===== config.mk =====
export PLATFORM = asap7
export DESIGN_NAME = pipeline_hazard_controller_flat
export DESIGN_NICKNAME = d
export VERILOG_FILES = /design/src/rtl/pipeline_hazard_controller_if.sv /design/src/rtl/pipeline_hazard_controller.sv /design/src/flat_wrapper.sv
export SDC_FILE = /design/constraint.sdc
export NUM_CORES = 1
export LEC_CHECK = 0
export BUFFER_PORTS_ARGS = -buffer_cell BUFx2_ASAP7_75t_R
export CAP_MARGIN = 10
export CELL_PAD_IN_SITES_DETAIL_PLACEMENT = 2
export CELL_PAD_IN_SITES_GLOBAL_PLACEMENT = 2
export CORE_MARGIN = 2
export CORE_UTILIZATION = 33
export CORNER = BC
export CTS_BUF_LIST = BUFx8_ASAP7_75t_R
export DETAILED_ROUTE_END_ITERATION = 8
export PLACE_DENSITY = 0.92
export SYNTH_ARGS = -nofsm -noshare
export SYNTH_HDL_FRONTEND = slang
export SYNTH_SLANG_ARGS = --single-unit

===== constraint.sdc =====
# times in ps, capacitances in fF
create_clock -name clk -period 270 [get_ports clk]
set_input_delay 54 -clock clk [delete_from_list [all_inputs] [get_ports clk]]
set_output_delay 54 -clock clk [all_outputs]
set_load 5 [all_outputs]

===== src/rtl/pipeline_hazard_controller_if.sv =====
// Signal bundle between the pipeline datapath and the hazard controller.
// The slave side is the controller; the master side drives the pipeline status.
interface pipeline_hazard_controller_if #(parameter int CNT_W = 16);
   logic             halt, step;
   logic [4:0]       ID_RA, ID_RB;
   logic             ID_RA_USE, ID_RB_USE, ID_BR;
   logic [4:0]       EX_RD, MEM_RD, WB_RD;
   logic             EX_RF_LE, MEM_RF_LE, WB_RF_LE;
   logic             EX_L, EX_BR_TAKEN, EX_NULL;
   logic             PC_LE, IF_ID_LE, IF_ID_CLR, S, TA_SEL;
   logic [1:0]       FWD_A, FWD_B;
   logic [CNT_W-1:0] STALL_CNT, FLUSH_CNT;
   logic [1:0]       STATE;

   modport slave (
      input  halt, step, ID_RA, ID_RB, ID_RA_USE, ID_RB_USE, ID_BR,
             EX_RD, MEM_RD, WB_RD, EX_RF_LE, MEM_RF_LE, WB_RF_LE,
             EX_L, EX_BR_TAKEN, EX_NULL,
      output PC_LE, IF_ID_LE, IF_ID_CLR, S, TA_SEL, FWD_A, FWD_B,
             STALL_CNT, FLUSH_CNT, STATE
   );

   modport master (
      output halt, step, ID_RA, ID_RB, ID_RA_USE, ID_RB_USE, ID_BR,
             EX_RD, MEM_RD, WB_RD, EX_RF_LE, MEM_RF_LE, WB_RF_LE,
             EX_L, EX_BR_TAKEN, EX_NULL,
      input  PC_LE, IF_ID_LE, IF_ID_CLR, S, TA_SEL, FWD_A, FWD_B,
             STALL_CNT, FLUSH_CNT, STATE
   );
endinterface


===== src/rtl/pipeline_hazard_controller.sv =====
// Five-stage pipeline hazard control: forwarding selects, load-use stall,
// taken-branch squash with delay-slot nullify, halt/step debug FSM, perf counters.
module pipeline_hazard_controller #(
   parameter int CNT_W = 16
) (
   input logic                         clk,
   input logic                         reset,
   pipeline_hazard_controller_if.slave bus
);
   typedef enum logic [1:0] {RUN = 2'b00, HALT = 2'b01, STEP = 2'b10} state_t;

   state_t           state, state_nxt;
   logic             rst_q;
   logic [CNT_W-1:0] stall_cnt, flush_cnt;
   logic [1:0][4:0]  src;
   logic [1:0]       src_use, hit_ld;
   logic [1:0][1:0]  fwd;
   logic             lu, safe, taken;
   logic             pc_le, if_id_le, if_id_clr, s, ta_sel;

   assign src     = {bus.ID_RB, bus.ID_RA};
   assign src_use = {bus.ID_RB_USE, bus.ID_RA_USE};
   assign taken   = bus.EX_BR_TAKEN;

   // Per-operand match logic; a live source is a used, non-r0 register.
   for (genvar i = 0; i < 2; i++) begin : g_opnd
      logic live, m_ex, m_mem, m_wb;
      assign live  = src_use[i] && (src[i] != 5'd0);
      assign m_ex  = live && bus.EX_RF_LE && (bus.EX_RD == src[i]);
      assign m_mem = live && bus.MEM_RF_LE && (bus.MEM_RD == src[i]);
      assign m_wb  = live && bus.WB_RF_LE && (bus.WB_RD == src[i]);
      assign hit_ld[i] = m_ex && bus.EX_L;
      assign fwd[i] = (m_ex && !bus.EX_L) ? 2'b01 :
                      m_mem               ? 2'b10 :
                      m_wb                ? 2'b11 : 2'b00;
   end

   assign lu   = |hit_ld;
   assign safe = !bus.ID_BR && !taken && !lu;

   always_comb begin
      state_nxt = state;
      case (state)
         RUN:     if (bus.halt && safe) state_nxt = HALT;
         HALT:    if (!bus.halt) state_nxt = RUN;
                  else if (bus.step) state_nxt = STEP;
         STEP:    if (safe) state_nxt = HALT;
         default: state_nxt = RUN;
      endcase
   end

   // rst_q keeps outputs forced until the first edge that samples reset high.
   always_comb begin
      pc_le     = 1'b1;
      if_id_le  = 1'b1;
      if_id_clr = 1'b0;
      s         = 1'b0;
      ta_sel    = 1'b0;
      if (!rst_q || state == HALT) begin
         pc_le    = 1'b0;
         if_id_le = 1'b0;
         s        = 1'b1;
      end else if (taken) begin
         ta_sel    = 1'b1;
         if_id_clr = 1'b1;
         s         = bus.EX_NULL;
      end else if (lu) begin
         pc_le    = 1'b0;
         if_id_le = 1'b0;
         s        = 1'b1;
      end
   end

   always_ff @(posedge clk) begin
      rst_q <= reset;
      if (!reset) begin
         state     <= RUN;
         stall_cnt <= '0;
         flush_cnt <= '0;
      end else if (rst_q) begin
         state <= state_nxt;
         if (state != HALT) begin
            if (taken) begin
               if (flush_cnt != '1) flush_cnt <= flush_cnt + CNT_W'(1);
            end else if (lu) begin
               if (stall_cnt != '1) stall_cnt <= stall_cnt + CNT_W'(1);
            end
         end
      end
   end

   assign bus.PC_LE     = pc_le;
   assign bus.IF_ID_LE  = if_id_le;
   assign bus.IF_ID_CLR = if_id_clr;
   assign bus.S         = s;
   assign bus.TA_SEL    = ta_sel;
   assign bus.FWD_A     = rst_q ? fwd[0] : 2'b00;
   assign bus.FWD_B     = rst_q ? fwd[1] : 2'b00;
   assign bus.STALL_CNT = stall_cnt;
   assign bus.FLUSH_CNT = flush_cnt;
   assign bus.STATE     = state;
endmodule


===== src/flat_wrapper.sv =====
// flat-port wrapper written by rule: the top's interface ports become plain ports
module pipeline_hazard_controller_flat 
#(
   parameter int CNT_W = 16
)
  (clk, reset, bus_halt, bus_step, bus_ID_RA, bus_ID_RB, bus_ID_RA_USE, bus_ID_RB_USE, bus_ID_BR, bus_EX_RD, bus_MEM_RD, bus_WB_RD, bus_EX_RF_LE, bus_MEM_RF_LE, bus_WB_RF_LE, bus_EX_L, bus_EX_BR_TAKEN, bus_EX_NULL, bus_PC_LE, bus_IF_ID_LE, bus_IF_ID_CLR, bus_S, bus_TA_SEL, bus_FWD_A, bus_FWD_B, bus_STALL_CNT, bus_FLUSH_CNT, bus_STATE);
  pipeline_hazard_controller_if #(.CNT_W(CNT_W)) bus_i ();
  input logic clk;
  input logic reset;
  input wire logic [$bits(bus_i.halt)-1:0] bus_halt;
  input wire logic [$bits(bus_i.step)-1:0] bus_step;
  input wire logic [$bits(bus_i.ID_RA)-1:0] bus_ID_RA;
  input wire logic [$bits(bus_i.ID_RB)-1:0] bus_ID_RB;
  input wire logic [$bits(bus_i.ID_RA_USE)-1:0] bus_ID_RA_USE;
  input wire logic [$bits(bus_i.ID_RB_USE)-1:0] bus_ID_RB_USE;
  input wire logic [$bits(bus_i.ID_BR)-1:0] bus_ID_BR;
  input wire logic [$bits(bus_i.EX_RD)-1:0] bus_EX_RD;
  input wire logic [$bits(bus_i.MEM_RD)-1:0] bus_MEM_RD;
  input wire logic [$bits(bus_i.WB_RD)-1:0] bus_WB_RD;
  input wire logic [$bits(bus_i.EX_RF_LE)-1:0] bus_EX_RF_LE;
  input wire logic [$bits(bus_i.MEM_RF_LE)-1:0] bus_MEM_RF_LE;
  input wire logic [$bits(bus_i.WB_RF_LE)-1:0] bus_WB_RF_LE;
  input wire logic [$bits(bus_i.EX_L)-1:0] bus_EX_L;
  input wire logic [$bits(bus_i.EX_BR_TAKEN)-1:0] bus_EX_BR_TAKEN;
  input wire logic [$bits(bus_i.EX_NULL)-1:0] bus_EX_NULL;
  output wire logic [$bits(bus_i.PC_LE)-1:0] bus_PC_LE;
  output wire logic [$bits(bus_i.IF_ID_LE)-1:0] bus_IF_ID_LE;
  output wire logic [$bits(bus_i.IF_ID_CLR)-1:0] bus_IF_ID_CLR;
  output wire logic [$bits(bus_i.S)-1:0] bus_S;
  output wire logic [$bits(bus_i.TA_SEL)-1:0] bus_TA_SEL;
  output wire logic [$bits(bus_i.FWD_A)-1:0] bus_FWD_A;
  output wire logic [$bits(bus_i.FWD_B)-1:0] bus_FWD_B;
  output wire logic [$bits(bus_i.STALL_CNT)-1:0] bus_STALL_CNT;
  output wire logic [$bits(bus_i.FLUSH_CNT)-1:0] bus_FLUSH_CNT;
  output wire logic [$bits(bus_i.STATE)-1:0] bus_STATE;
  assign bus_i.halt = bus_halt;
  assign bus_i.step = bus_step;
  assign bus_i.ID_RA = bus_ID_RA;
  assign bus_i.ID_RB = bus_ID_RB;
  assign bus_i.ID_RA_USE = bus_ID_RA_USE;
  assign bus_i.ID_RB_USE = bus_ID_RB_USE;
  assign bus_i.ID_BR = bus_ID_BR;
  assign bus_i.EX_RD = bus_EX_RD;
  assign bus_i.MEM_RD = bus_MEM_RD;
  assign bus_i.WB_RD = bus_WB_RD;
  assign bus_i.EX_RF_LE = bus_EX_RF_LE;
  assign bus_i.MEM_RF_LE = bus_MEM_RF_LE;
  assign bus_i.WB_RF_LE = bus_WB_RF_LE;
  assign bus_i.EX_L = bus_EX_L;
  assign bus_i.EX_BR_TAKEN = bus_EX_BR_TAKEN;
  assign bus_i.EX_NULL = bus_EX_NULL;
  assign bus_PC_LE = bus_i.PC_LE;
  assign bus_IF_ID_LE = bus_i.IF_ID_LE;
  assign bus_IF_ID_CLR = bus_i.IF_ID_CLR;
  assign bus_S = bus_i.S;
  assign bus_TA_SEL = bus_i.TA_SEL;
  assign bus_FWD_A = bus_i.FWD_A;
  assign bus_FWD_B = bus_i.FWD_B;
  assign bus_STALL_CNT = bus_i.STALL_CNT;
  assign bus_FLUSH_CNT = bus_i.FLUSH_CNT;
  assign bus_STATE = bus_i.STATE;
  pipeline_hazard_controller #(.CNT_W(CNT_W)) u_core (.clk(clk), .reset(reset), .bus(bus_i));
endmodule

===== asap7_excerpts/config.mk =====
# Some lines of asap7/config.mk
# A value set with ?= is a default, which the design's own settings replace.
export DONT_USE_CELLS          = *x1p*_ASAP7* *xp*_ASAP7*
export DONT_USE_CELLS          += SDF* ICG*
export IO_PLACER_H             ?= M4
export IO_PLACER_V             ?= M5
export PLACE_DENSITY ?= 0.60
export MIN_ROUTING_LAYER       ?= M2
export MIN_CLK_ROUTING_LAYER   ?= M4
export MAX_ROUTING_LAYER       ?= M7

===== asap7_excerpts/tech.lef =====
# Some lines of asap7/lef/asap7_tech_1x_201209.lef
LAYER M1
  TYPE ROUTING ;
  DIRECTION VERTICAL ;
  PITCH 0.036 ;
  WIDTH 0.018 ;
END M1
LAYER M2
  TYPE ROUTING ;
  DIRECTION HORIZONTAL ;
  WIDTH 0.018 ;
  PITCH 0.045 0.036 ;
END M2
LAYER M3
  TYPE ROUTING ;
  DIRECTION VERTICAL ;
  PITCH 0.036 ;
  WIDTH 0.018 ;
END M3
LAYER M4
  TYPE ROUTING ;
  DIRECTION HORIZONTAL ;
  PITCH 0.048 ;
  WIDTH 0.024 ;
END M4
LAYER M5
  TYPE ROUTING ;
  DIRECTION VERTICAL ;
  PITCH 0.048 ;
  WIDTH 0.024 ;
END M5
LAYER M6
  TYPE ROUTING ;
  DIRECTION HORIZONTAL ;
  PITCH 0.064 ;
  WIDTH 0.032 ;
END M6
LAYER M7
  TYPE ROUTING ;
  DIRECTION VERTICAL ;
  PITCH 0.064 ;
  WIDTH 0.032 ;
  TYPE ROUTING ;
  DIRECTION VERTICAL ;
END M7
# Some lines of asap7/lef/asap7sc7p5t_28_R_1x_220121a.lef
SITE asap7sc7p5t
  CLASS CORE ;
  SIZE 0.054 BY 0.270 ;
END asap7sc7p5t

===== asap7_excerpts/setRC.tcl =====
# Some lines of asap7/setRC.tcl
# kohm/um and fF/um, for estimates until the routed wires are extracted.
set_layer_rc -layer M2 -resistance 4.62311E-02 -capacitance 1.84542E-01
set_layer_rc -layer M3 -resistance 3.63251E-02 -capacitance 1.53955E-01
set_layer_rc -layer M4 -resistance 2.03083E-02 -capacitance 1.89434E-01
set_layer_rc -layer M5 -resistance 1.93005E-02 -capacitance 1.71593E-01
set_layer_rc -layer M6 -resistance 1.18619E-02 -capacitance 1.76146E-01
set_layer_rc -layer M7 -resistance 1.25311E-02 -capacitance 1.47030E-01
set_wire_rc -signal -resistance 3.23151E-02 -capacitance 1.73323E-01
set_wire_rc -clock -resistance 5.13971E-02 -capacitance 1.44549E-01

===== asap7_excerpts/cells.lib =====
/* Excerpt of the cell library that the flow read, with its values unchanged. Cells: for some kinds
   of gate, the type with the most total area after synthesis of the first run. Some cells of the
   worst setup path after layout of the first run are included. Delay tables are given for some arcs
   of that path, cut to the rows and columns near its slews and loads. All files have the units and
   conditions of the first. Everything else is left out. */
/* asap7/lib/NLDM/asap7sc7p5t_AO_RVT_FF_nldm_211120.lib.gz */
library (asap7sc7p5t_AO_RVT_FF_nldm_211120) {
  delay_model : table_lookup;
  capacitive_load_unit (1,ff);
  leakage_power_unit : "1pW";
  time_unit : "1ps";
  voltage_unit : "1V";
  nom_temperature : 0;
  nom_voltage : 0.77;
  operating_conditions (PVT_0P77V_0C) {
    process : 1;
    temperature : 0;
    voltage : 0.77;
  }
  lu_table_template (delay_template_7x7_x1) {
    variable_1 : input_net_transition;
    variable_2 : total_output_net_capacitance;
  }
  cell (AO21x1_ASAP7_75t_R) {
    area : 0.08748;
    pin (Y) {
      direction : output;
      function : "(A1 * A2) + (B)";
      max_capacitance : 46.08;
      timing () {
        related_pin : "A1";
        timing_sense : positive_unate;
        timing_type : combinational;
        cell_fall (delay_template_7x7_x1) {
          index_1 ("10, 20");
          index_2 ("0.72, 1.44, 2.88, 5.76");
          values ( \
            "15.7496, 17.9323, 21.7202, 28.649", \
            "18.6259, 20.8265, 24.6215, 31.5558" \
          );
        }
      }
    }
    pin (A1) {
      direction : input;
      capacitance : 0.620008;
    }
    pin (A2) {
      direction : input;
      capacitance : 0.634173;
    }
    pin (B) {
      direction : input;
      capacitance : 0.634463;
    }
  }
}
/* asap7/lib/NLDM/asap7sc7p5t_INVBUF_RVT_FF_nldm_220122.lib.gz */
library (asap7sc7p5t_INVBUF_RVT_FF_nldm_211120) {
  lu_table_template (delay_template_7x7_x1) {
    variable_1 : input_net_transition;
    variable_2 : total_output_net_capacitance;
  }
  cell (BUFx3_ASAP7_75t_R) {
    area : 0.08748;
    pin (Y) {
      direction : output;
      function : "A";
      max_capacitance : 92.16;
      timing () {
        related_pin : "A";
        timing_sense : positive_unate;
        timing_type : combinational;
        cell_rise (delay_template_7x7_x1) {
          index_1 ("10, 20");
          index_2 ("2.88, 5.76");
          values ( \
            "14.7776, 17.6644", \
            "17.495, 20.3944" \
          );
        }
      }
    }
    pin (A) {
      direction : input;
      capacitance : 0.693513;
    }
  }
  cell (INVx1_ASAP7_75t_R) {
    area : 0.04374;
    leakage_power () {
      value : 32.6162;
    }
    pin (Y) {
      direction : output;
      function : "!A";
      max_capacitance : 46.08;
    }
    pin (A) {
      direction : input;
      capacitance : 0.683716;
    }
  }
}
/* asap7/lib/NLDM/asap7sc7p5t_OA_RVT_FF_nldm_211120.lib.gz */
library (asap7sc7p5t_OA_RVT_FF_nldm_211120) {
  lu_table_template (delay_template_7x7_x1) {
    variable_1 : input_net_transition;
    variable_2 : total_output_net_capacitance;
  }
  cell (OA21x2_ASAP7_75t_R) {
    area : 0.10206;
    pin (Y) {
      direction : output;
      function : "(A1 * B) + (A2 * B)";
      max_capacitance : 92.16;
      timing () {
        related_pin : "A1";
        timing_sense : positive_unate;
        timing_type : combinational;
        cell_fall (delay_template_7x7_x1) {
          index_1 ("5, 10, 20");
          index_2 ("1.44, 2.88");
          values ( \
            "16.9888, 19.4744", \
            "18.0556, 20.5361", \
            "20.2547, 22.7275" \
          );
        }
      }
    }
    pin (A1) {
      direction : input;
      capacitance : 0.618357;
    }
    pin (A2) {
      direction : input;
      capacitance : 0.64849;
    }
    pin (B) {
      direction : input;
      capacitance : 0.636321;
    }
  }
}
/* asap7/lib/NLDM/asap7sc7p5t_SIMPLE_RVT_FF_nldm_211120.lib.gz */
library (asap7sc7p5t_SIMPLE_RVT_FF_nldm_250407) {
  lu_table_template (delay_template_7x7) {
    variable_1 : input_net_transition;
    variable_2 : total_output_net_capacitance;
  }
  cell (OR4x1_ASAP7_75t_R) {
    area : 0.10206;
    pin (Y) {
      direction : output;
      function : "(A) + (B) + (C) + (D)";
      max_capacitance : 46.08;
      timing () {
        related_pin : "C";
        timing_sense : positive_unate;
        timing_type : combinational;
        cell_fall (delay_template_7x7) {
          index_1 ("10, 20");
          index_2 ("1.44, 2.88, 5.76");
          values ( \
            "28.7735, 33.4832, 41.4054", \
            "30.5369, 35.2469, 43.1719" \
          );
        }
      }
    }
    pin (A) {
      direction : input;
      capacitance : 0.65693;
    }
    pin (B) {
      direction : input;
      capacitance : 0.613645;
    }
    pin (C) {
      direction : input;
      capacitance : 0.612334;
    }
    pin (D) {
      direction : input;
      capacitance : 0.630443;
    }
  }
  cell (XOR2x2_ASAP7_75t_R) {
    area : 0.16038;
    cell_leakage_power : 157.72;
    leakage_power () {
      value : 157.72;
    }
    pin (Y) {
      direction : output;
      function : "(A * !B) + (!A * B)";
      max_capacitance : 92.16;
      timing () {
        related_pin : "B";
        timing_sense : non_unate;
        timing_type : combinational;
        cell_fall (delay_template_7x7) {
          index_1 ("10, 20");
          index_2 ("1.44, 2.88");
          values ( \
            "19.9638, 22.5394", \
            "22.293, 24.8665" \
          );
        }
      }
    }
    pin (A) {
      direction : input;
      capacitance : 0.995826;
    }
    pin (B) {
      direction : input;
      capacitance : 1.08174;
    }
  }
}
/* asap7/lib/NLDM/asap7sc7p5t_SEQ_RVT_FF_nldm_220123.lib */
library (asap7sc7p5t_SEQ_RVT_FF_nldm_220123) {
  cell (DFFHQNx1_ASAP7_75t_R) {
    area : 0.2916;
    leakage_power () {
      value : 150.698;
    }
    pin (QN) {
      direction : output;
      function : "IQN";
      max_capacitance : 46.08;
    }
    pin (CLK) {
      direction : input;
      capacitance : 0.52201;
    }
    pin (D) {
      direction : input;
      capacitance : 0.62135;
    }
    ff (IQN,IQNN) {
      clocked_on : "CLK";
      next_state : "!D";
    }
  }
}

; Yosys cells after proc, flatten, opt, wreduce, memory -nomap -nowiden
; Index checks and enable logic that the tools add are counted.
[totals]
reg_bits = 35
in_bits = 38
out_inout_bits = 43
word_cells = 76
[classes]
mux = 21
n_bitwise = 1
reduce_logical = 34
n_addsub = 2
eq_ne = 14
[op_table]
columns = cell, count
row1 = 16-bit by 1-bit adder with 16-bit output (second input constant), 2
row2 = 16-bit inequality test (second input constant), 2
row3 = 5-bit == test, 6
row4 = 2-bit 2-to-1 mux, 12
row5 = 1-bit logical AND, 21
row6 = 5-bit nonzero test, 2
row7 = 1-bit 2-to-1 mux, 8
row8 = 4-bit AND reduction, 2
row9 = 2-bit by 1-bit inequality test with 1-bit output (second input constant), 3
row10 = 2-bit one-hot mux with 3 select lines, 1
row11 = 1-bit logical NOT, 5
row12 = 5-bit AND reduction, 1
row13 = 3-bit inequality test (second input constant), 1
row14 = 2-bit by 1-bit == test with 1-bit output (second input constant), 1
row15 = 2-bit == test (second input constant), 1
row16 = 2-bit logical NOT, 1
row17 = 2-bit OR reduction, 1
row18 = 1-bit logical OR, 1
row19 = 1-bit inverter, 1

; Logic depth before layout (Yosys ltp)
; Gate-level depths: netlist of the first run.
[logic_depth]
depth_word = 11
mapped_depth = 8
depth_no_buf = 6

; Worst setup path before layout of the first run
; No wires, ideal clock.
[synth_path]
path_kind = in2out
start = in bus_EX_RD[3]
end = out bus_PC_LE
path_buffers = 1
t_arrival_ps = 208.1
setup_slack_ps = 7.9
cell_stages = 6
required_time_ps = 216.0
path_cell_list = XOR2x2 > OR4x1 > OR4x1 > AO21x1 > OA21x2 > BUFx2
[synth_via]
elab_chain_len = 7
elab_cells_between_ends = 10
cone_classes = eq/ne: 2 / mux: 3 / reduce/logical: 5
[synth_rtl]
columns = item, line_no
row1 = from (decl), flat_wrapper.sv:17  ; input wire logic [$bits(bus_i.EX_RD)-1:0] bus_EX_RD;
row2 = 5-bit == test, pipeline_hazard_controller.sv:29  ; assign m_ex = live && bus.EX_RF_LE && (bus.EX_RD == src[i]);
row3 = 1-bit logical AND, pipeline_hazard_controller.sv:29
row4 = 1-bit logical AND, pipeline_hazard_controller.sv:32  ; assign hit_ld[i] = m_ex && bus.EX_L;
row5 = 2-bit OR reduction (*), pipeline_hazard_controller.sv:38  ; assign lu = |hit_ld;
row6 = 1-bit 2-to-1 mux (*) (3 in series), -
row7 = to (decl), flat_wrapper.sv:26  ; output wire logic [$bits(bus_i.PC_LE)-1:0] bus_PC_LE;
; Mark *: on every way between the ends. The rest lies on a longest branch, timed or not.

; Worst setup path after layout of the first run
[layout_path]
start = in bus_ID_RB[1]
end = out bus_S
[layout_via]
elab_chain_len = 9
elab_cells_between_ends = 10
cone_classes = eq/ne: 1 / mux: 3 / reduce/logical: 6
[layout_rtl]
columns = item, line_no
row1 = from (decl), flat_wrapper.sv:13  ; input wire logic [$bits(bus_i.ID_RB)-1:0] bus_ID_RB;
row2 = 5-bit nonzero test, pipeline_hazard_controller.sv:28  ; assign live = src_use[i] && (src[i] != 5'd0);
row3 = 1-bit logical AND, pipeline_hazard_controller.sv:28
row4 = 1-bit logical AND, pipeline_hazard_controller.sv:29
row5 = 1-bit logical AND (*), pipeline_hazard_controller.sv:29
row6 = 1-bit logical AND (*), pipeline_hazard_controller.sv:32
row7 = 2-bit OR reduction (*), pipeline_hazard_controller.sv:38
row8 = 1-bit 2-to-1 mux (*), pipeline_hazard_controller.sv:67  ; end else if (lu) begin
row9 = 1-bit 2-to-1 mux (*), pipeline_hazard_controller.sv:63  ; end else if (taken) begin
row10 = 1-bit 2-to-1 mux (*), pipeline_hazard_controller.sv:59  ; if (!rst_q || state == HALT) begin
row11 = to (decl), flat_wrapper.sv:29  ; output wire logic [$bits(bus_i.S)-1:0] bus_S;
; Marks and branches as above.

; Cells and area after synthesis of the first run, for the excerpt's cell types
[synth_cells_by_type]
columns = cell, count, total_area_um2
row1 = DFFHQNx1, 35, 10.206
row2 = XOR2x2, 20, 3.208
row3 = INVx1, 49, 2.143
row4 = OR4x1, 16, 1.633
row5 = AO21x1, 16, 1.400
row6 = OA21x2, 6, 0.612
row7 = BUFx3, 1, 0.087
row8 = types not in the excerpt (21), 131, 14.332
row9 = total, 274, 33.621

; Slew, load and delay along the final worst setup path of the first run
; Extracted parasitics: loads include the wires, and delays are computed at the effective capacitance, not at the whole load.
[layout_launch]
path_kind = in2out
input_arrival_ps = 54.0
[layout_arcs]
columns = cell, pins, edges, wire_delay_in_ps, input_slew_ps, load_cap_fF, arc_delay_ps, out_arrival_ps
row1 = BUFx2, A -> Y, rise -> rise, 0.1, 0.2, 4.83, 16.2, 70.2
row2 = XOR2x2, B -> Y, rise -> fall, 0.6, 18.1, 0.96, 21.0, 91.8
row3 = OR4x1, A -> Y, fall -> fall, 0.1, 7.3, 1.02, 23.3, 115.2
row4 = OR4x1, C -> Y, fall -> fall, 0.1, 11.4, 2.12, 31.2, 146.5
row5 = AO21x1, A1 -> Y, fall -> fall, 0.2, 17.5, 1.70, 20.7, 167.4
row6 = OA21x2, A1 -> Y, fall -> fall, 0.2, 12.2, 2.77, 20.7, 188.3
row7 = OAI21x1, B -> Y, fall -> rise, 0.3, 11.6, 0.75, 6.1, 194.7
row8 = BUFx3, A -> Y, rise -> rise, 0.1, 13.8, 5.44, 18.0, 212.8
[layout_path_end]
t_arrival_ps = 213.5
required_time_ps = 216.0
setup_slack_ps = 2.5

==> results of run 1 <==
synth_stat cells:
cell / number / area [µm²]
AND2x2: 10 / 0.875
AND3x1: 16 / 1.40
AND3x2: 1 / 0.102
AND4x1: 3 / 0.306
AO211x2: 1 / 0.233
AO21x1: 16 / 1.40
AO221x1: 1 / 0.146
AOI211x1: 1 / 0.175
AOI21x1: 6 / 0.700
BUFx2: 7 / 0.510
BUFx3: 1 / 0.0875
BUFx6f: 1 / 0.146
DFFHQNx1: 35 / 10.2
INVx1: 49 / 2.14
NAND2x1: 9 / 0.787
NOR2x1: 8 / 0.700
NOR3x1: 3 / 0.481
OA211x2: 10 / 1.17
OA21x2: 6 / 0.612
OAI21x1: 8 / 0.933
OR2x2: 7 / 0.612
OR3x1: 10 / 0.875
OR4x1: 16 / 1.63
OR4x2: 3 / 0.350
OR5x1: 8 / 0.933
XNOR2x1: 1 / 0.175
XNOR2x2: 17 / 2.73
XOR2x2: 20 / 3.21
worst paths after layout:
path                       startpoint                  endpoint  slack [ps]  cells after the start
max                      bus_ID_RB[1]                     bus_S           2                      8
min          u_core.bus.STALL_CNT[15]  u_core.bus.STALL_CNT[15]          39                      1
max reg2reg   u_core.bus.FLUSH_CNT[1]  u_core.bus.FLUSH_CNT[15]          27                      6
min reg2reg  u_core.bus.STALL_CNT[15]  u_core.bus.STALL_CNT[15]          39                      1
kinds of logic (layout without fill, tap and decap cells):
group / count (synthesis) / after routing
AND/OR/NAND/NOR: 94 / 94
XOR/XNOR: 38 / 38
flip-flops: 35 / 35
AO/OA/AOI/OAI: 49 / 49
buffers and inverters: 58 / 155
report_power, final:
part	switching [mW]	leakage [nW]	internal [mW]
registers	0.00208	5.76	0.197
logic	0.0365	23.0	0.0512
clock network	0.0783	0.924	0.0899
cell usage in the layout, fill, tap and decap left out, drive strengths merged:
cell	synthesis	final
AND2	10	10
AND3	17	17
AND4	3	3
AO21	16	16
AO211	1	1
AO221	1	1
AOI21	6	6
AOI211	1	1
BUF	9	103
DFFHQN	35	35
INV	49	52
NAND2	9	9
NOR2	8	8
NOR3	3	3
OA21	6	6
OA211	10	10
OAI21	8	8
OR2	7	7
OR3	10	10
OR4	19	19
OR5	8	8
XNOR2	18	18
XOR2	20	20
flip-flops by register name, indices dropped and copies added (netlist names):
signal / cells
u_core.bus.STALL_CNT: 16
u_core.bus.STATE: 2
u_core.rst_q: 1
u_core.bus.FLUSH_CNT: 16
layer usage:
metal / wire length [µm] / up-vias
M5: 42 / 0
M3: 463 / 129
M7: 0 / -
M6: 0 / 0
M4: 136 / 40
M1: - / 1114
M2: 326 / 1418
area by class of cell:
class                   count  area (µm²)
repair buffers             98        7.92
clock buffers               5       0.875
flip-flops and latches     35        10.2
clock inverters             3       0.233
well taps                  72        2.10
fillers                   663        53.1
inverters                  49        2.14
multi-input cells         181        20.5
what timing repair did:
| item | 4_1_cts | 5_1_grt |
|---|---|---|
| hold buffers | 0 | 0 |
| setup endpoints to repair | 1 | 5 |
| gates resized for setup | 1 | 11 |
| setup buffers | 0 | 1 |
| pin swaps | 0 | 6 |
| hold endpoints to repair | 0 | 0 |
through the flow:
stage | hold slack, ps | area (µm²)
after floorplan | 37.2 | 33.6
after global placement | 38.3 | 42.4
after detailed placement | 39.2 | 42.4
after CTS | 39.4 | 43.5
after global routing | 41.2 | 44.0
final | 39.2 | 44.0
==> results.yml, run 1 <==
route:
  first_iter_violations: 33
  vias_per_cell: 6.10
  drc_errors: 0
  via_count: 2701
  finalWirelength_um: 968
  avgRoutedWirePerCell_um: 2.19
  ant_nets: 0
  first_pass_iters: 2
floorplan:
  dieWidth_um: 14.1
  boundaryPins: 81
  core-area_um2: 97.1
  start_util: 0.346
  die_h_um: 14.1
  fp-row-count: 36
  die_area_um2: 199
yosys:
  yosysWarningCount: 1
  synth_nets: 312
  synthCells: 274
  synth-xor-area-share: 0.182
  yosys.area_share.adder: 0
  synth_comb_area_leader: "simple AND/OR/NAND/NOR gates"
  ys_seq_area_frac: 0.304
  synth-seq-cells: 35
  syn_area_um2: 33.6
  synth-simple-area-share: 0.269
  ys_types: 28
  avgSynthCellArea_um2: 0.123
  synth_compound_area_frac: 0.160
clock_network:
  htreeDepth: 2
  cts_sinks: 35
  clkLatencyLatePin_ps: 36
  cts_max_path_buffers: 2
  root_buffer: "BUFx8"
  cts_tree: "done"
  cts_buffers: 5
  clk_pin_slew_worst_paths_ps: 12
global_route:
  grt_use_m3: 0.122
  grt_pass1_wl_um: 1520
  gr-total-overflow: 0
  grt_max_degree: 32
  grtUsageTotal: 0.0600
  m4_usage: 0.0429
  grt_use_m2: 0.108
  grt_pass1_vias: 2877
  grt_busiest_layer: "M3"
place:
  gp_congestion: 0.537
  dpl.cell_count: 434
  place_hpwl_um: 834
  dpl_worst_slack_ps: -0.900
  portBuffers: 80
critical_path:
  crit_arrival_ps: 214
  crit_type: "input port to primary output"
  slowest_delay_ps: 31
  crit_chain: "BUFx2 -> XOR2x2 -> OR4x1 -> OR4x1 -> AO21x1 -> OA21x2 -> OAI21x1 -> BUFx3"
  cp_top_family: "simple AND/OR/NAND/NOR gates"
  slowest_stage: "OR4x1"
  cp_max_fo: 4
  required_ps: 216
  start_kind: "input port"
  cp-end-kind: "primary output"
  crit_buf_inv: 2
  cpMostUsedCell: "OR4x1"
sta:
  fin_ws_ps: 2.48
  worst_clock_skew_ps: 1.67
  finalSetupViolations: 0
  tns_ps: 0
  drv_slew: 0
  timing.slew.headroom: 0.709
  hold_viol: 0
  min_period_ps: 268
  finalCritPeriodShare: 0.991
  worst_pin_slew_ps: 93.1
  fmax_mhz: 3740
  rsz0062_at_grt: "yes"
cells_and_area:
  nNetsFinal: 408
  antenna-diode-count: 0
  fin_util: 0.453
  areaGrowthSynthToFinish_pct: 30.9
  final_cells: 443
  final_layout_size_suffix_gt1_frac: 0.488
pwr:
  ir_drop_mv: 3.18
  power_leakage_nw: 29.7
  power_density_mw_per_mm2: 10300
  p_total_mw: 0.455
min_path:
  hp-class: "flip-flop to flip-flop"
flow_run:
  cap_viol_max_count: 0
outcome:
  status: "complete, no violations"
(Power assumes the default switching activity.)
==> inputs of run 2 (changes only) <==
==> constraint.sdc (replaced) <==
# times in ps, capacitances in fF
create_clock -name clk -period 270 [get_ports clk]
set_input_delay 81 -clock clk [delete_from_list [all_inputs] [get_ports clk]]
set_output_delay 81 -clock clk [all_outputs]
set_load 5 [all_outputs]
==> results.yml, run 2 (same netlist as run 1, synthesis figures left out) <==
pwr:
  intPower_mw: 0.350
  p_seq_frac: 0.425
  pwr-share-comb: 0.215
  ir_drop_mv: 4.31
  power_density_mw_per_mm2: 10000
  swShare: 0.255
  p_sw_mw: 0.120
  clkPwrFrac: 0.359
  power_leakage_nw: 32.7
route:
  avgRoutedWirePerCell_um: 2.33
  top_layer_used: "M5"
  vias_per_cell: 6.23
  via_count: 2828
  dr_wl_m4_um: 137
  drc_errors: 0
  m2_length_um: 362
  first_iter_violations: 75
  finalWirelength_um: 1060
  wl_m3_um: 532
  ant_nets: 0
  first_pass_iters: 2
clock_network:
  cts_sinks: 35
  cts_tree: "done"
  htreeDepth: 2
  clkLatencyLatePin_ps: 37
  cts_buffers: 5
  clk_pin_slew_worst_paths_ps: 12
  cts_max_path_buffers: 2
  root_buffer: "BUFx8"
critical_path:
  cp-startpoint: "bus_ID_RA[2]"
  crit_type: "input port to primary output"
  crit_chain: "BUFx6f -> XOR2x2 -> OR4x1 -> OR4x1 -> AO21x1 -> OA21x2 -> OAI21x1 -> BUFx3"
  cp_max_fo: 3
  r2r-start: "u_core.bus.FLUSH_CNT[0]"
  slowest_delay_ps: 29
  crit_buf_inv: 2
  start_kind: "input port"
  slowest_stage: "OR4x1"
  crit_arrival_ps: 234
  cp_top_family: "simple AND/OR/NAND/NOR gates"
  cpMostUsedCell: "OR4x1"
  required_ps: 189
  cp-end-kind: "primary output"
floorplan:
  die_h_um: 14.1
  core-area_um2: 97.1
  die_area_um2: 199
  start_util: 0.346
  boundaryPins: 81
  dieWidth_um: 14.1
  fp-row-count: 36
cells_and_area:
  final_cells: 454
  final_common_cell: "BUFx2"
  final_layout_size_suffix_gt1_frac: 0.508
  areaGrowthSynthToFinish_pct: 39.1
  fillers: 659
  layout_common_cells: "BUFx2 (62), INVx1 (49), DFFHQNx1 (35), BUFx3 (23), XOR2x2 (20)"
  nNetsFinal: 419
  fin_area_um2: 46.8
  antenna-diode-count: 0
min_path:
  min_from: "u_core.bus.STALL_CNT[15]"
  hp-class: "flip-flop to flip-flop"
sta:
  timing.slew.headroom: 0.814
  rsz0062_at_grt: "yes"
  min_period_ps: 315
  hold_viol: 0
  fmax_mhz: 3170
  worst_pin_slew_ps: 59.4
  fin_ws_ps: -45.3
  drv_slew: 0
  finalCritPeriodShare: 1.17
  finalSetupViolations: 7
  worst_clock_skew_ps: 2.06
global_route:
  grt_pass1_wl_um: 1570
  grt_max_degree: 22
  grt_pass1_vias: 2929
  grtUsageTotal: 0.0622
  gr-total-overflow: 0
flow_run:
  cap_viol_max_count: 0
place:
  dpl_worst_slack_ps: -53.8
  placedInstanceArea_um2: 43.2
  place_hpwl_um: 873
  gp_congestion: 0.568
  portBuffers: 80
  dpl.cell_count: 442
outcome:
  status: "finished, violations left"
  violations: "setup timing"
run 2: changes by cell type in the layout (fill, tap and decap cells not counted), moves of 3 or more:
cell / previous run / this run
BUFx2: 73 / 62
BUFx12f: 1 / 5
BUFx3: 20 / 23
BUFx6f: 4 / 17
run 2: timing repair:
action                                  CTS  global route
gates resized for setup                  54            11
setup buffers                             3             2
hold buffers                              0             0
gates cloned                              0             0
endpoints found under the setup margin    7             7
hold endpoints to repair                  0             0
pin swaps                                22            20
run 2: through the flow:
stage               setup TNS [ps]   util  total power [mW]  hold slack (ps)
floorplan                     -178      -             0.260             37.2
global placement              -380  0.445             0.293             38.4
detailed placement            -401  0.445             0.294             39.0
CTS                           -313  0.476             0.468             39.3
global route                  -320  0.482             0.480             40.7
finish                        -295  0.482             0.469             39.2
run 2: worst reg2reg max path, stage delays in order, from the launching register on:
cell and delay, ps:
DFFHQNx1 46, OR3x1 32, OR5x1 40, OR4x1 50
OR4x2 43, OA21x2 21, NOR2x1 7
run 2: worst paths after layout:
kind	endpoint	slack [ps]	cells after the start
hold / removal	u_core.bus.STALL_CNT[15]	39	1
setup / recovery	bus_S	-45	8
hold reg to reg	u_core.bus.STALL_CNT[15]	39	1
setup reg to reg	u_core.bus.FLUSH_CNT[15]	22	6
run 2: final cells by class:
cell class / count / area (µm²) / area share
Timing Repair Buffer: 109 / 10.6 / 0.226
Tap cell: 72 / 2.10 / 0.0449
Multi-Input combinational cell: 181 / 20.6 / 0.442
Clock inverter: 3 / 0.233 / 0.00499
Clock buffer: 5 / 0.875 / 0.0187
Sequential cell: 35 / 10.2 / 0.218
Inverter: 49 / 2.14 / 0.0458
run 2: power groups by stage:
stage / clock network, mW / registers (mW) / logic [mW]
after floorplan: 0 / 0.205 / 0.0549
after global placement: 0 / 0.206 / 0.0869
after detailed placement: 0 / 0.206 / 0.0887
after CTS: 0.171 / 0.200 / 0.0979
after global routing: 0.176 / 0.200 / 0.104
final: 0.169 / 0.200 / 0.101
run 2: metal layers:
metal,GRT usage,vias to the layer above
M2,0.114,1507
M7,0,-
M1,-,1136
M4,0.0443,37
M3,0.131,148
M5,0.0127,0
M6,0,0
==> inputs of run 3 (changes only) <==
- GPL_TIMING_DRIVEN: unset -> 0
==> results.yml, run 3 (same netlist as run 1, synthesis figures left out) <==
clock_network:
  cts_sinks: 35
  clkLatencyLatePin_ps: 36
  htreeDepth: 2
  cts_buffers: 5
  clk_pin_slew_worst_paths_ps: 11
  hold_buffers: 0
  cts_max_path_buffers: 2
  root_buffer: "BUFx8"
  cts_tree: "done"
sta:
  tns_ps: -311
  worst_clock_skew_ps: 1.86
  timing.slew.headroom: 0.799
  fin_ws_ps: -52.6
  fmax_mhz: 3100
  timing.hold.ws_ps: 39.1
  finalSetupViolations: 7
  min_period_ps: 323
  hold_viol: 0
  worst_pin_slew_ps: 64.3
  rsz0062_at_grt: "yes"
  finalCritPeriodShare: 1.19
  drv_slew: 0
outcome:
  status: "finished, violations left"
  violations: "setup timing"
cells_and_area:
  nNetsFinal: 411
  fin_area_um2: 46.4
  final_common_cell: "BUFx2"
  layout_common_cells: "BUFx2 (67), INVx1 (48), DFFHQNx1 (35), XOR2x2 (20), XNOR2x2 (17)"
  areaGrowthSynthToFinish_pct: 38.1
  final_cells: 446
  final_layout_size_suffix_gt1_frac: 0.505
  fin_util: 0.478
  antenna-diode-count: 0
global_route:
  gr-total-overflow: 0
  grt_max_degree: 12
  grt_pass1_vias: 2944
  grt_pass1_wl_um: 1570
  grtUsageTotal: 0.0626
critical_path:
  cpMostUsedCell: "BUFx6f"
  crit_arrival_ps: 242
  cp-end-kind: "primary output"
  r2r-end: "u_core.bus.FLUSH_CNT[11]"
  slowest_delay_ps: 33
  slowest_stage: "OR4x2"
  rrSetupSlack_ps: 38
  r2r-start: "u_core.bus.FLUSH_CNT[1]"
  cp_top_family: "simple AND/OR/NAND/NOR gates"
  crit_buf_inv: 3
  cp_max_fo: 4
  required_ps: 189
  start_kind: "input port"
  crit_chain: "BUFx12f -> XOR2x2 -> OR4x1 -> OR4x2 -> AO21x1 -> OA21x2 -> BUFx6f -> BUFx6f"
  r2r_cells: 7
  crit_type: "input port to primary output"
pwr:
  p_total_mw: 0.492
  power_leakage_nw: 32.6
  ir_drop_mv: 3.24
  power_density_mw_per_mm2: 10600
route:
  avgRoutedWirePerCell_um: 2.30
  ant_nets: 0
  first_iter_violations: 43
  finalWirelength_um: 1030
  vias_per_cell: 6.24
  via_count: 2781
  first_pass_iters: 4
  drc_errors: 0
floorplan:
  boundaryPins: 81
  dieWidth_um: 14.1
  die_h_um: 14.1
  die_area_um2: 199
  fp-row-count: 36
  core-area_um2: 97.1
  start_util: 0.346
place:
  gp_congestion: 0.553
  dpl.cell_count: 426
  placedInstanceArea_um2: 41.7
  portBuffers: 80
  dpl_worst_slack_ps: -78.1
  place_hpwl_um: 824
min_path:
  hp-class: "flip-flop to flip-flop"
  whs_endpoint: "u_core.bus.STALL_CNT[15]"
  min_from: "u_core.bus.STALL_CNT[15]"
  holdPathStages: 1
flow_run:
  cap_viol_max_count: 0
[run 3: changes by cell type in the layout (fill, tap and decap cells not counted), moves of 2 or more]
cell / change
BUFx12f: +2
BUFx2: +5
BUFx3: -12
BUFx6f: -2
BUFx8: +2
OR4x1: -2
OR4x2: +2
[run 3: cell type report]
| cell class | count | area (µm²) |
|---|---|---|
| clock buffer | 7 | 1.22 |
| multi-input combinational | 181 | 20.7 |
| tap | 72 | 2.10 |
| buffer | 9 | 0.875 |
| fill | 641 | 50.7 |
| clock inverter | 1 | 0.0875 |
| timing repair buffer | 92 | 9.11 |
| sequential | 35 | 10.2 |
| inverter | 49 | 2.16 |
[run 3: worst register-to-register path, stage by stage (launching register included)]
cell	delay (ps)
DFFHQNx1	46
OR3x1	32
OR5x1	39
OR4x1	33
BUFx6f	19
OR3x1	27
NAND2x1	9
OA211x2	20
[run 3: report_power, final]
part | internal (mW) | total, mW | switching [mW]
Sequential | 0.197 | 0.199 | 0.00156
Clock | 0.119 | 0.193 | 0.0741
Combinational | 0.0612 | 0.0996 | 0.0383
[run 3: worst max path at each step]
stage	cells past startpoint	slack, ps	to	from
6_report	8	-53	bus_PC_LE	bus_ID_RB[4]
5_1_grt	8	-56	bus_PC_LE	bus_ID_RB[4]
4_1_cts	8	-55	bus_PC_LE	bus_ID_RB[1]
3_5_place_dp	8	-78	bus_PC_LE	bus_ID_RA[3]
3_3_place_gp	8	-76	bus_PC_LE	bus_ID_RB[4]
2_1_floorplan	6	-38	bus_PC_LE	bus_ID_RB[0]
[run 3: timing repair]
action | 4_1_cts | 5_1_grt
setup buffers | 12 | 0
resized for setup | 63 | 4
setup endpoints to repair | 8 | 7
pin swaps | 22 | 12
[run 3: per-layer routing]
metal,routed length (µm),track usage
M3,504,0.133
M4,153,0.0497
M2,335,0.107
M6,0,0
M7,0,0
M5,33,0.0160
